$ cat config.mk
export PLATFORM = asap7
export DESIGN_NAME = hilo_mult_unit_flat
export DESIGN_NICKNAME = d
export VERILOG_FILES = /design/src/rtl/hilo_mult_unit_if.sv /design/src/rtl/hilo_mult_unit.sv /design/src/flat_wrapper.sv
export SDC_FILE = /design/constraint.sdc
export NUM_CORES = 1
export LEC_CHECK = 0
export BUFFER_PORTS_ARGS = -buffer_cell BUFx2_ASAP7_75t_R
export CAP_MARGIN = 15
export CORE_ASPECT_RATIO = 1.5
export CORE_MARGIN = 1
export CORE_UTILIZATION = 55
export CORNER = BC
export CTS_CLUSTER_DIAMETER = 20
export DETAILED_ROUTE_END_ITERATION = 8
export GPL_ROUTABILITY_DRIVEN = 0
export PLACE_DENSITY = 0.75
export SLEW_MARGIN = 20
export SYNTH_ARGS = -nofsm -noshare
export SYNTH_HDL_FRONTEND = slang
export SYNTH_SLANG_ARGS = --single-unit
$ cat constraint.sdc
# times in ps, capacitances in fF
create_clock -name Clk -period 1670 [get_ports Clk]
set_clock_uncertainty 20 [all_clocks]
set_input_delay 83.5 -clock Clk [delete_from_list [all_inputs] [get_ports Clk]]
set_output_delay 83.5 -clock Clk [all_outputs]
set_load 1 [all_outputs]
$ cat src/rtl/hilo_mult_unit_if.sv
// Request/response bundle between the execute stage and the HI/LO multiply unit.
interface hilo_mult_unit_if;
   logic        Start;
   logic [5:0]  ALUControl;
   logic [31:0] A;
   logic [31:0] B;
   logic        Busy;
   logic        Done;
   logic [31:0] Result;
   logic [31:0] HI;
   logic [31:0] LO;

   modport master (
      output Start, ALUControl, A, B,
      input  Busy, Done, Result, HI, LO
   );

   modport slave (
      input  Start, ALUControl, A, B,
      output Busy, Done, Result, HI, LO
   );
endinterface

$ cat src/rtl/hilo_mult_unit.sv
// Iterative sign-magnitude multiply/accumulate unit owning the HI/LO registers.
// Retires RADIX_BITS multiplier bits per ITER cycle, then a FINISH cycle commits.
module hilo_mult_unit #(
   parameter int unsigned RADIX_BITS = 1
) (
   input logic              Clk,
   input logic              Reset,
   hilo_mult_unit_if.slave  bus
);
   localparam int unsigned N     = 32 / RADIX_BITS;
   localparam int unsigned CNT_W = $clog2(N);

   localparam logic [5:0] OP_MULT  = 6'd3;
   localparam logic [5:0] OP_MULTU = 6'd4;
   localparam logic [5:0] OP_MUL   = 6'd19;
   localparam logic [5:0] OP_MADD  = 6'd20;
   localparam logic [5:0] OP_MSUB  = 6'd21;
   localparam logic [5:0] OP_MFHI  = 6'd23;
   localparam logic [5:0] OP_MFLO  = 6'd24;
   localparam logic [5:0] OP_MTHI  = 6'd25;
   localparam logic [5:0] OP_MTLO  = 6'd26;

   typedef enum logic [1:0] {S_IDLE, S_ITER, S_FINISH} state_e;

   state_e             state_q, state_d;
   logic [5:0]         op_q, op_d;
   logic [63:0]        mcand_q, mcand_d;
   logic [31:0]        mplier_q, mplier_d;
   logic [63:0]        prod_q, prod_d;
   logic [CNT_W-1:0]   cnt_q, cnt_d;
   logic               neg_q, neg_d;
   logic [31:0]        hi_q, hi_d;
   logic [31:0]        lo_q, lo_d;
   logic [31:0]        res_q, res_d;
   logic               busy_q, busy_d;
   logic               done_q, done_d;

   logic               is_mul;
   logic               is_signed;
   logic [31:0]        abs_a;
   logic [31:0]        abs_b;
   logic [63:0]        p_fin;
   logic [63:0]        hilo_acc;

   // Next-state and datapath for the whole unit.
   always_comb begin
      state_d   = state_q;
      op_d      = op_q;
      mcand_d   = mcand_q;
      mplier_d  = mplier_q;
      prod_d    = prod_q;
      cnt_d     = cnt_q;
      neg_d     = neg_q;
      hi_d      = hi_q;
      lo_d      = lo_q;
      res_d     = res_q;
      busy_d    = busy_q;
      done_d    = 1'b0;

      is_mul    = (bus.ALUControl == OP_MULT) || (bus.ALUControl == OP_MULTU) ||
                  (bus.ALUControl == OP_MUL)  || (bus.ALUControl == OP_MADD)  ||
                  (bus.ALUControl == OP_MSUB);
      is_signed = is_mul && (bus.ALUControl != OP_MULTU);
      abs_a     = (is_signed && bus.A[31]) ? (~bus.A + 32'd1) : bus.A;
      abs_b     = (is_signed && bus.B[31]) ? (~bus.B + 32'd1) : bus.B;
      p_fin     = neg_q ? (~prod_q + 64'd1) : prod_q;
      hilo_acc  = {hi_q, lo_q};

      case (state_q)
         S_IDLE: begin
            if (bus.Start) begin
               if (is_mul) begin
                  op_d     = bus.ALUControl;
                  mcand_d  = 64'(abs_a);
                  mplier_d = abs_b;
                  neg_d    = is_signed && (bus.A[31] ^ bus.B[31]);
                  prod_d   = 64'd0;
                  cnt_d    = '0;
                  busy_d   = 1'b1;
                  state_d  = S_ITER;
               end else begin
                  case (bus.ALUControl)
                     OP_MTHI: begin hi_d = bus.A; done_d = 1'b1; end
                     OP_MTLO: begin lo_d = bus.A; done_d = 1'b1; end
                     OP_MFHI: begin res_d = hi_q; done_d = 1'b1; end
                     OP_MFLO: begin res_d = lo_q; done_d = 1'b1; end
                     default: ;
                  endcase
               end
            end
         end
         S_ITER: begin
            prod_d   = prod_q + mcand_q * 64'(mplier_q[RADIX_BITS-1:0]);
            mcand_d  = mcand_q << RADIX_BITS;
            mplier_d = mplier_q >> RADIX_BITS;
            cnt_d    = cnt_q + CNT_W'(1);
            if (cnt_q == CNT_W'(N - 1)) state_d = S_FINISH;
         end
         S_FINISH: begin
            // MADD/MSUB wrap modulo 2^64 through plain 64-bit add/sub.
            case (op_q)
               OP_MADD: hilo_acc = hilo_acc + p_fin;
               OP_MSUB: hilo_acc = hilo_acc - p_fin;
               default: hilo_acc = p_fin;
            endcase
            if (op_q == OP_MUL) begin
               res_d = p_fin[31:0];
            end else begin
               hi_d = hilo_acc[63:32];
               lo_d = hilo_acc[31:0];
            end
            busy_d  = 1'b0;
            done_d  = 1'b1;
            state_d = S_IDLE;
         end
         default: state_d = S_IDLE;
      endcase
   end

   always_ff @(posedge Clk) begin
      if (Reset) begin
         state_q  <= S_IDLE;
         op_q     <= 6'd0;
         mcand_q  <= 64'd0;
         mplier_q <= 32'd0;
         prod_q   <= 64'd0;
         cnt_q    <= '0;
         neg_q    <= 1'b0;
         hi_q     <= 32'd0;
         lo_q     <= 32'd0;
         res_q    <= 32'd0;
         busy_q   <= 1'b0;
         done_q   <= 1'b0;
      end else begin
         state_q  <= state_d;
         op_q     <= op_d;
         mcand_q  <= mcand_d;
         mplier_q <= mplier_d;
         prod_q   <= prod_d;
         cnt_q    <= cnt_d;
         neg_q    <= neg_d;
         hi_q     <= hi_d;
         lo_q     <= lo_d;
         res_q    <= res_d;
         busy_q   <= busy_d;
         done_q   <= done_d;
      end
   end

   assign bus.Busy   = busy_q;
   assign bus.Done   = done_q;
   assign bus.Result = res_q;
   assign bus.HI     = hi_q;
   assign bus.LO     = lo_q;
endmodule

$ cat src/flat_wrapper.sv
// flat-port wrapper written by rule: the top's interface ports become plain ports
module hilo_mult_unit_flat 
#(
   parameter int unsigned RADIX_BITS = 1
)
  (Clk, Reset, bus_Start, bus_ALUControl, bus_A, bus_B, bus_Busy, bus_Done, bus_Result, bus_HI, bus_LO);
  hilo_mult_unit_if bus_i ();
  input logic Clk;
  input logic Reset;
  input wire logic [$bits(bus_i.Start)-1:0] bus_Start;
  input wire logic [$bits(bus_i.ALUControl)-1:0] bus_ALUControl;
  input wire logic [$bits(bus_i.A)-1:0] bus_A;
  input wire logic [$bits(bus_i.B)-1:0] bus_B;
  output wire logic [$bits(bus_i.Busy)-1:0] bus_Busy;
  output wire logic [$bits(bus_i.Done)-1:0] bus_Done;
  output wire logic [$bits(bus_i.Result)-1:0] bus_Result;
  output wire logic [$bits(bus_i.HI)-1:0] bus_HI;
  output wire logic [$bits(bus_i.LO)-1:0] bus_LO;
  assign bus_i.Start = bus_Start;
  assign bus_i.ALUControl = bus_ALUControl;
  assign bus_i.A = bus_A;
  assign bus_i.B = bus_B;
  assign bus_Busy = bus_i.Busy;
  assign bus_Done = bus_i.Done;
  assign bus_Result = bus_i.Result;
  assign bus_HI = bus_i.HI;
  assign bus_LO = bus_i.LO;
  hilo_mult_unit #(.RADIX_BITS(RADIX_BITS)) u_core (.Clk(Clk), .Reset(Reset), .bus(bus_i));
endmodule
# Word-level counts from Yosys, hierarchy flattened
# Index checks and enable logic that the tools add are counted.
# Widths: inputs -> output; s select.
# op_classes
n_bitwise,4
n_mux,42
n_eq_ne,25
n_mul,1
addsub,7
n_reduce_logical,19
# ops
op,n
$mux 32,15
$pmux 64 s2,3
$mux 64,5
$pmux 32 s2,5
$add 64x64->64,2
$add 32x1->32 const B,2
$add 64x1->64 const B,1
$mul 64x1->64,1
$not 32->32,2
$not 64->64,1
$sub 64x64->64,1
$eq 6x5->1 const B,10
$reduce_and 5->1,3
$reduce_and 3->1,4
$mux 5,2
$ne 2x2->1 const B,5
$pmux 5 s2,1
$eq 6x2->1 const B,1
$eq 6x3->1 const B,1
$mux 2,3
$ne 2x1->1 const B,3
$ne 6x3->1 const B,1
$add 5x1->5 const B,1
$eq 5x5->1 const B,1
other kinds (12),24
# word_totals
input_bits,73
reg_bits,272
wordCells,110
out_inout_bits,98

# Logic depth before layout (Yosys ltp)
# Gate-level depths: netlist of run 1.
# logic_depth
ltp_word,11
depth_mapped,26
depth_no_buf,19

# Worst setup path after synthesis of run 1
# Ideal clock, no wire load.
# synth_path
path_kind,reg-to-reg
startpoint,reg u_core.mplier_q[0]
endpoint,reg u_core.prod_q[56]
path_slack_ps,986.4
period_less_slack_ps,683.6
path_stages_with_launch,27
t_arrival_ps,648.2
setup_time_ps,15.4
required_ps,1634.6
n_path_buf,9
path_cell_list,DFFHQNx1 -> BUFx2 -> BUFx2 -> BUFx2 -> BUFx2 -> BUFx2 -> BUFx2 -> BUFx2 -> BUFx2 -> BUFx2 -> OR3x1 -> INVx1 -> FAx1 -> OR2x2 -> MAJx2 -> OA22x2 -> AO21x1 -> OR5x1 -> NAND3x1 -> AO211x2 -> AO211x2 -> AND2x2 -> AO21x1 -> AO221x1 -> AO21x1 -> XOR2x2 -> AO32x1
# synth_between
elab_chain_cells,3
# synth_rtl
item,line,text
from (decl),hilo_mult_unit.sv:28,"logic [31:0] mplier_q, mplier_d;"
from (signal assigned),hilo_mult_unit.sv:138,mplier_q <= mplier_d;
$mul 64x1->64,hilo_mult_unit.sv:93,prod_d = prod_q + mcand_q * 64'(mplier_q[RADIX_BITS-1:0]);
$add 64x64->64,hilo_mult_unit.sv:93,
$pmux 64 s2,hilo_mult_unit.sv:69,case (state_q)
to (signal assigned),hilo_mult_unit.sv:139,prod_q <= prod_d;
to (decl),hilo_mult_unit.sv:29,"logic [63:0] prod_q, prod_d;"
# No other way between the ends.
# A chain may end at the register's enable or synchronous reset.

# Worst setup path in the final report of run 1
# layout_path
startpoint,reg u_core.op_q[3]
endpoint,reg u_core.hi_q[22] (netlist: u_core.bus.HI[22])
# layout_between
elab_chain_cells,4
elab_cells_between_ends,8
cone_classes,eq/ne (4); mux (3); reduce/logical (1)
# layout_rtl
item,line,text
from (decl),hilo_mult_unit.sv:26,"logic [5:0] op_q, op_d;"
from (signal assigned),hilo_mult_unit.sv:136,op_q <= op_d;
$eq 6x5->1,hilo_mult_unit.sv:101,case (op_q)
$pmux 64 s2,hilo_mult_unit.sv:101,
$mux 32,hilo_mult_unit.sv:106,if (op_q == OP_MUL) begin
$pmux 32 s2,hilo_mult_unit.sv:69,
to (signal assigned),hilo_mult_unit.sv:142,hi_q <= hi_d;
to (decl),hilo_mult_unit.sv:32,"logic [31:0] hi_q, hi_d;"
# Parallel ways exist; a longest one is shown, timed or not. The select of a mux whose other input is x is not followed.

==> results.yml, run 1 <==
floorplan:
  dieArea_um2: 964.7
  dieHeight_um: 37.54
  start_util: 0.5537
  num_rows: 131
  die_x_um: 25.70
  core_um2: 836.6
  ios: 171
global_route:
  grt_pass1_wl_um: 19790
  grt_overflow: 0
  grt.total_usage: 0.1643
  grt_start_max_net_pins: 118
  grt_pass1_vias: 33630
synth:
  syn-num-nets: 4094
  synthesis.area_um2: 463.2
  synth_cells: 4019
  synth_cell_type_count: 45
  synth.avg_cell_area_um2: 0.1153
  ys_ff_latch: 272
  seq_area_frac_synth: 0.1712
  ys_warn_count: 1
cells_and_area:
  final_nets: 3985
  layout_common_cells: "AO21x1 (339), DFFHQNx1 (270), NAND2x1 (260), XNOR2x2 (259), AND2x2 (248)"
  diodes: 0
  fillCellCount: 4679
  final_common_cell: "AO21x1"
  area_delta_synth_final_pct: 1.287
  multiInputGateArea_um2: 349.8
  final_cell_area_um2: 469.2
  drive_gt1_frac: 0.4107
  ff_latch_area_um2: 79.36
placed_design:
  place_area_um2: 462.4
  hpwlAfterDp_um: 10520
  io_buffers: 170
  place_ws_ps: 1028
drt:
  vias_per_cell: 9.377
  wl_um: 13820
  wl_m4_um: 1683
  drt_drc_violations_left: 0
  ant_nets: 0
  initialDrtViolationCount: 1113
  wl_m3_um: 7072
  topRoutingLayerUsed: "M7"
  first_pass_iters: 4
  m2Wirelength_um: 4338
  vias: 39220
  drt-wirelength-per-cell_um: 3.305
sta:
  finalCritPeriodShare: 0.3911
  rsz0062_at_grt: "false"
  fmax_ghz: 1.531
  finalHoldViolations: 0
  worst_pin_slew_ps: 258.3
  timing.slew.headroom: 0.1929
  setup_ws_ps: 1017
  setup_viol: 0
  slew_viol_final: 0
  tns_ps: 0
  fin_crit_ps: 653.2
worst_setup_path:
  critPathTopFamily: "compound AO/OA/AOI/OAI gates"
  end_kind: "register"
  arrival_ps: 695
  crit_buf_inv: 2
  critPathSlowestCell: "XNOR2x2"
  required_ps: 1712
  cp_cell_sequence: "AND2x2 -> AND5x2 -> BUFx3 -> XNOR2x2 -> AND2x2 -> XNOR2x2 -> FAx1 -> INVx1 -> AND4x1 -> OA33x2 -> AO31x2 -> AND4x1 -> OA31x2 -> OA211x2 -> OA31x2 -> OA21x2 -> OA211x2 -> XNOR2x2 -> AOI22x1 -> AO32x1"
  cp_max_fo: 46
  cp_slowest_stage_delay_ps: 68
  startpoint_type: "register"
  crit_top_cell: "XNOR2x2"
  crit_type: "reg2reg"
clock_tree:
  clk_latency_ps: 73
  clock-sinks: 272
  cts_setup_buffers: 0
  hold_buffers: 0
  cts.path.max_buffers: 3
  ctsRootBufferMaster: "BUFx8"
  clk_pin_slew_ps: 17
  cts_tree: "built"
  htreeDepth: 1
  cts_buffers: 17
  post_cts_resized: 0
power:
  p_leak_nw: 352.4
  power.density_nw_per_um2: 2938
  ir_drop_v: 0.001160
  power_mw: 1.378
flow_run:
  cap_viol_max_count: 0
min_path:
  hold_path.class: "reg2reg"
status:
  status: "completed"
## through the flow
step	hold WS, ps	util	cells
finish	18.41	0.5608	4182
global route	17.62	0.5608	4182
CTS	17.06	0.5608	4182
detailed placement	17.93	0.5528	4153
global placement	17.31	0.5524	4151
floorplan	15.99	-	4019
## power breakdown
part	total [mW]	switching [mW]	internal, mW
clock network	0.207	0.100	0.107
registers	0.319	0.0399	0.279
logic	0.852	0.411	0.441
total	1.38	0.551	0.827
## path summary, 6_finish.rpt
path / depth (start not counted) / slack [ps] / to / from
hold reg to reg: 1 / 18 / u_core.mcand_q[63] / u_core.mcand_q[63]
setup / recovery: 20 / 1017 / u_core.bus.HI[22] / u_core.op_q[3]
hold / removal: 1 / 18 / u_core.mcand_q[63] / u_core.mcand_q[63]
setup reg to reg: 20 / 1017 / u_core.bus.HI[22] / u_core.op_q[3]
## cells by family after synthesis
family | synth area share
flops | 0.1712
simple gates | 0.3075
buf+inv | 0.07397
compound gates | 0.3023
xor+xnor | 0.1226
fa+ha+maj | 0.02241
## final cells by class
cell class,instances,area share
tap,262,0.01628
clock buffer,24,0.01333
sequential,272,0.1691
clock inverter,5,0.001026
timing repair buffer,200,0.03275
multi-input combinational,3186,0.7457
inverter,233,0.02178
## per-layer routing
metal  global-route usage  up-vias
M1                      -    14190
M4                0.02980      328
M5                0.05444        8
M7               0.003125        -
M2                 0.3450    21470
M3                 0.3620     3219
M6              0.0001277        4
## cell usage after synthesis, drive strengths merged
cell    number  area [um2]
AO21       341       29.83
BUF        328       24.07
DFFHQN     272       79.32
NAND2      262       22.92
XNOR2      261       41.89
AND2       249       21.78
OA211      235       27.41
INV        233       10.19
OR3        226       19.77
OA21       225       22.96
NOR2       196       17.15
OR2        162       14.17
AND3       145       12.68
OR4        108       11.02
AND4       100       10.22
XOR2        93       14.92
AOI21       77       8.981
MAJ         76       9.973
OAI22       63       9.185
OAI21       55       6.415
AO221       36       5.249
AO32        36       4.199
AND5        34       4.316
OR5         32       3.732
OA31        26       5.686
AOI211      25       4.374
AOI22       22       3.208
NAND3       19       3.047
OA22        18       2.624
AO22        15       1.968
AO31        11       2.566
AOI221      10       2.041
NOR3        10       1.604
AO211        8       1.866
AO222        3      0.5249
FA           2      0.4082
OA221        2      0.4666
AO33         1      0.1458
OA222        1      0.1750
OA33         1      0.1458
## registers in the layout, summed over array words and instances, names as in the netlist, 2 cells and up
name and count:
u_core.bus.HI 32, u_core.bus.LO 32, u_core.bus.Result 32, u_core.cnt_q 5, u_core.mcand_q 64, u_core.mplier_q 32
u_core.op_q 6, u_core.prod_q 64, u_core.state_q 2
(Power assumes the default switching activity.)
==> run 2: changes to the inputs <==
==> constraint.sdc (replaced) <==
# times in ps, capacitances in fF
create_clock -name Clk -period 645 [get_ports Clk]
set_clock_uncertainty 20 [all_clocks]
set_input_delay 32.25 -clock Clk [delete_from_list [all_inputs] [get_ports Clk]]
set_output_delay 32.25 -clock Clk [all_outputs]
set_load 1 [all_outputs]
==> run 2 against run 1 <==
  * Register-to-register slack worse by 920 ps
  * Sequential share of layout area is 0.43 points lower
  * Design area is 2.6% higher
  * Final cell count is 3.4% higher
  * Sequential cell count stayed put
  * Core utilization is 1.5 points higher
  * Setup slack worse by 920 ps
  * Die area stayed put
  * Via count is 1.8% higher
  * Non-clock buffer count is 142 higher
  * Wire length is 2.7% higher
  * Hold slack worse by 16 ps
  * Largest power group unchanged
==> results.yml, run 2 (synthesis results as in run 1) <==
cells_and_area:
  final_cell_area_um2: 481.4
  final_cells: 4323
  area_delta_synth_final_pct: 3.931
  finish.utilization: 0.5755
  final_nets: 4127
  layout_common_cells: "AO21x1 (339), BUFx2 (294), DFFHQNx1 (270), NAND2x1 (260), XNOR2x2 (259)"
  diodes: 0
  final_common_cell: "AO21x1"
  drive_gt1_frac: 0.4312
  largestRegisters: "u_core.mcand_q x64, u_core.prod_q x64"
  fillCellCount: 4645
global_route:
  grt_pass1_wl_um: 20310
  gr-usage-m4: 0.04016
  busiest_layer: "M3"
  grt_overflow: 0
  grt.total_usage: 0.1693
  grt_start_max_net_pins: 90
  m3_usage: 0.3672
  grt_pass1_vias: 34500
  m2_usage: 0.3428
floorplan:
  start_util: 0.5537
  dieArea_um2: 964.7
  dieHeight_um: 37.54
  core_um2: 836.6
  num_rows: 131
  ios: 171
  die_x_um: 25.70
worst_setup_path:
  end_kind: "register"
  required_ps: 685
  r2r_cells: 16
  startpoint_type: "register"
  arrival_ps: 592
  reg2reg_slack_ps: 93
  cp_max_fo: 12
  crit_type: "reg2reg"
sta:
  timing.slew.headroom: 0.1696
  hold_ws_ps: 2.041
  setup_ws_ps: 93.20
  finalCritPeriodShare: 0.8555
  finalHoldViolations: 0
  tns_ps: 0
  setup_viol: 0
  rsz0062_at_grt: "false"
  worst_pin_slew_ps: 265.7
  slew_viol_final: 0
  fin_crit_ps: 551.8
  fmax_ghz: 1.812
power:
  power_mw: 3.624
  clock_power_share: 0.155
  power_frac_seq: 0.227
  pwr-share-comb: 0.619
  p_leak_nw: 363.4
  power.switching_mw: 1.444
  ir_drop_v: 0.002950
  power.density_nw_per_um2: 7529
  p_int_mw: 2.180
  power.share.switching: 0.3984
clock_tree:
  cts_buffers: 17
  clock-sinks: 272
  clk_pin_slew_ps: 17
  htreeDepth: 1
  cts.path.max_buffers: 3
  ctsRootBufferMaster: "BUFx8"
  clk_latency_ps: 70
  cts_tree: "built"
min_path:
  worstHoldPathCells: 4
  hold_path.class: "in2reg"
drt:
  drt-wirelength-per-cell_um: 3.283
  drt_drc_violations_left: 0
  wl_um: 14190
  vias_per_cell: 9.238
  vias: 39940
  initialDrtViolationCount: 1027
  first_pass_iters: 5
  ant_nets: 0
placed_design:
  place_ws_ps: 107.1
  hpwlAfterDp_um: 10650
  io_buffers: 170
  place_area_um2: 464.1
  dp_cells: 4169
flow_run:
  cap_viol_max_count: 0
status:
  status: "completed"
run 2: cell types whose count changed in the layout (fill, tap and decap cells not counted), moves of 2 or more:
cell / previous run / this run
BUFx6f: 4 / 9
BUFx16f: 14 / 17
BUFx12: 2 / 0
BUFx4f: 1 / 3
BUFx24: 1 / 3
BUFx2: 173 / 294
BUFx3: 25 / 36
INVx3: 4 / 2
run 2: final cells by class:
type	count	area [um2]	area share
Multi-Input combinational cell	3186	349.8	0.7267
Inverter	233	10.22	0.02123
Sequential cell	272	79.36	0.1648
Clock buffer	24	6.751	0.01402
Tap cell	262	7.640	0.01587
Clock inverter	4	0.6124	0.001272
Timing Repair Buffer	342	26.99	0.05606
run 2: path summary, 6_finish.rpt:
path                        end          startpoint
max reg2reg    u_core.bus.HI[9]    u_core.prod_q[0]
max            u_core.bus.HI[9]    u_core.prod_q[0]
min           u_core.bus.HI[11]           bus_A[11]
min reg2reg  u_core.mcand_q[63]  u_core.mcand_q[63]
run 2: timing repair:
| item | CTS | global route |
|---|---|---|
| endpoints found under the hold margin | 121 | 0 |
| resized for setup | 0 | 0 |
| setup buffers | 0 | 0 |
| hold buffers | 123 | 0 |
| setup endpoints to repair | 0 | 0 |
run 2: layer usage:
metal | wire length (um) | part of all wire
M2 | 4303 | 0.30
M5 | 858 | 0.060
M6 | 19 | 0.0013
M7 | 73 | 0.0051
M4 | 1814 | 0.13
M3 | 7124 | 0.50
run 2: critical path, cell delays in order, from the launching register on:
cell and delay (ps):
DFFHQNx1 67, AND4x1 56, BUFx3 31, NAND2x1 21
OA211x2 29, OR5x1 34, OR4x1 46, OR4x1 41
OR4x1 30, OA221x2 27, OA21x2 17, OA21x2 26
OA21x2 21, XNOR2x2 18, OA211x2 22, AOI211x1 10
BUFx2 18
run 2: power groups by stage:
stage	logic, mW	clock network (mW)	registers, mW
after global routing	2.28	0.578	0.823
final	2.24	0.561	0.821
after global placement	2.17	0	0.840
after floorplan	1.97	0	0.790
after CTS	2.20	0.560	0.820
after detailed placement	2.18	0	0.841
==> run 3: changes to the inputs <==
--- a/config.mk
+++ b/config.mk
@@ -7,14 +7,14 @@
 export LEC_CHECK = 0
 export BUFFER_PORTS_ARGS = -buffer_cell BUFx2_ASAP7_75t_R
 export CAP_MARGIN = 15
-export CORE_ASPECT_RATIO = 1.5
+export CORE_ASPECT_RATIO = 2
 export CORE_MARGIN = 1
 export CORE_UTILIZATION = 55
 export CORNER = BC
 export CTS_CLUSTER_DIAMETER = 20
 export DETAILED_ROUTE_END_ITERATION = 8
 export GPL_ROUTABILITY_DRIVEN = 0
-export PLACE_DENSITY = 0.75
+export PLACE_DENSITY = 0.78
 export SLEW_MARGIN = 20
 export SYNTH_ARGS = -nofsm -noshare
 export SYNTH_HDL_FRONTEND = slang
==> constraint.sdc (replaced) <==
# times in ps, capacitances in fF
create_clock -name Clk -period 462 [get_ports Clk]
set_clock_uncertainty 20 [all_clocks]
set_input_delay 23.1 -clock Clk [delete_from_list [all_inputs] [get_ports Clk]]
set_output_delay 23.1 -clock Clk [all_outputs]
set_load 1 [all_outputs]
==> run 3 against run 2 <==
  * The flow now finishes with violations (negative setup slack)
  * Sequential power increased by 39%
  * Die area increased by 0.48%
  * Fmax increased by 12%
  * Highest routed layer unchanged
  * Via count increased by 5.9%
  * Register-to-register slack got worse by 120 ps
  * Final cell count increased by 11%
  * Critical endpoint is now u_core.bus.HI[22]
==> results.yml, run 3 (synthesis results as in run 1) <==
status:
  status: "complete, but fails checks"
  violations: "negative setup slack"
global_route:
  grt_pass1_wl_um: 21530
  grt_start_max_net_pins: 97
  grt.total_usage: 0.1792
  grt_overflow: 0
  grt_pass1_vias: 37560
cells_and_area:
  final_cell_area_um2: 522.5
  final_cells: 4798
  largestRegisters: "u_core.mcand_q x64, u_core.prod_q x64"
  final_common_cell: "BUFx3"
  layout_common_cells: "BUFx3 (362), BUFx2 (358), AO21x1 (338), DFFHQNx1 (270), NAND2x1 (260)"
  drive_gt1_frac: 0.4884
  area_delta_synth_final_pct: 12.80
  diodes: 0
  final_nets: 4561
clock_tree:
  cts_tree: "built"
  clock-sinks: 272
  htreeDepth: 1
  clk_pin_slew_ps: 16
  clk_latency_ps: 74
  cts.path.max_buffers: 3
  cts_buffers: 16
  ctsRootBufferMaster: "BUFx8"
drt:
  wl_m4_um: 1765
  wl_m3_um: 7579
  initialDrtViolationCount: 1011
  first_pass_iters: 7
  wl_um: 15060
  m2Wirelength_um: 4036
  vias: 42300
  drt-wirelength-per-cell_um: 3.138
  drt_drc_violations_left: 0
  vias_per_cell: 8.816
  ant_nets: 0
sta:
  slew_viol_final: 0
  fmax_ghz: 2.039
  fin_crit_ps: 490.5
  setup_viol: 42
  rsz0062_at_grt: "true"
  worst_pin_slew_ps: 225.8
  hold_ws_ps: 4.071
  tns_ps: -456.4
  timing.slew.headroom: 0.2943
  finalHoldViolations: 0
  setup_ws_ps: -28.52
  finalCritPeriodShare: 1.062
worst_setup_path:
  required_ps: 502
  r2r_cells: 19
  arrival_ps: 531
  startpoint_type: "register"
  cp_max_fo: 4
  crit_start: "u_core.op_q[4]"
  end_kind: "register"
  r2r_start: "u_core.op_q[4]"
  crit_type: "reg2reg"
power:
  p_leak_nw: 414.6
  power.density_nw_per_um2: 10480
  ir_drop_v: 0.008655
floorplan:
  start_util: 0.5551
  dieArea_um2: 969.3
  num_rows: 151
  die_x_um: 22.52
  core_um2: 834.4
  dieHeight_um: 43.04
  ios: 171
placed_design:
  place_ws_ps: -30.39
  hpwlAfterDp_um: 11440
  place_area_um2: 494.2
  dp_cells: 4521
  io_buffers: 170
min_path:
  worstHoldPathCells: 5
  hold_path.class: "in2reg"
  hp-start: "bus_A[17]"
flow_run:
  cap_viol_max_count: 0
[run 3: cell types whose count changed in the layout (fill, tap and decap cells not counted), sizes merged]
cell / previous run / this run
BUF: 366 / 799
CKINVDC: 1 / 2
INV: 236 / 237
[run 3: metrics by stage]
step                      total power, mW  utilization
final                               5.474       0.6262
after global routing                5.562       0.6262
after CTS                           5.339       0.6228
after detailed placement            4.542       0.5923
after global placement              4.519       0.5923
after floorplan                     3.875            -
[run 3: layout make-up]
class | count | area [um2]
Timing Repair Buffer | 777 | 66.85
Fill cell | 4328 | 311.9
Multi-Input combinational cell | 3186 | 350.1
Tap cell | 302 | 8.806
Sequential cell | 272 | 79.36
Clock inverter | 6 | 1.210
Inverter | 233 | 10.26
Clock buffer | 22 | 5.905
[run 3: critical path: stages (launching register included)]
cell      delay [ps]
DFFHQNx1          42
INVx2              9
AND5x2            33
XNOR2x2           30
AND2x4            15
XNOR2x2           21
FAx1              19
INVx1             18
AND4x1            24
OA33x2            20
AO31x2            18
AND4x1            27
OA31x2            25
OA211x2           24
OA31x2            27
OA21x2            24
OA211x2           24
XNOR2x2           27
AOI22x1            9
AO32x1            19
[run 3: worst paths after layout]
check	to	slack (ps)
worst min register to register	u_core.mcand_q[63]	17
worst min-delay path	u_core.bus.HI[17]	4
worst max register to register	u_core.bus.HI[22]	-29
worst max-delay path	u_core.bus.HI[22]	-29
[run 3: report_power, final]
part           internal (mW)  leakage (nW)  switching (mW)  total [mW]
clock network          0.373          6.52           0.377       0.750
logic                   1.96           363            1.63        3.58
registers               1.01          44.9           0.132        1.14
total                   3.34           415            2.14        5.47
[run 3: per-layer routing]
metal / share of wire / track usage
M7: 0.016 / 0.02429
M6: 0.0025 / 0.002834
M5: 0.093 / 0.1050
M4: 0.12 / 0.02947
M2: 0.27 / 0.3314
M3: 0.50 / 0.3867
[run 3: what timing repair did]
| action | 4_1_cts | 5_1_grt |
|---|---|---|
| setup buffers | 31 | 25 |
| endpoints found under the hold margin | 129 | 0 |
| resized for setup | 41 | 14 |
| pin swaps | 69 | 52 |
| setup endpoints to repair | 37 | 50 |
| hold buffers | 187 | 0 |
| gates cloned | 7 | 1 |
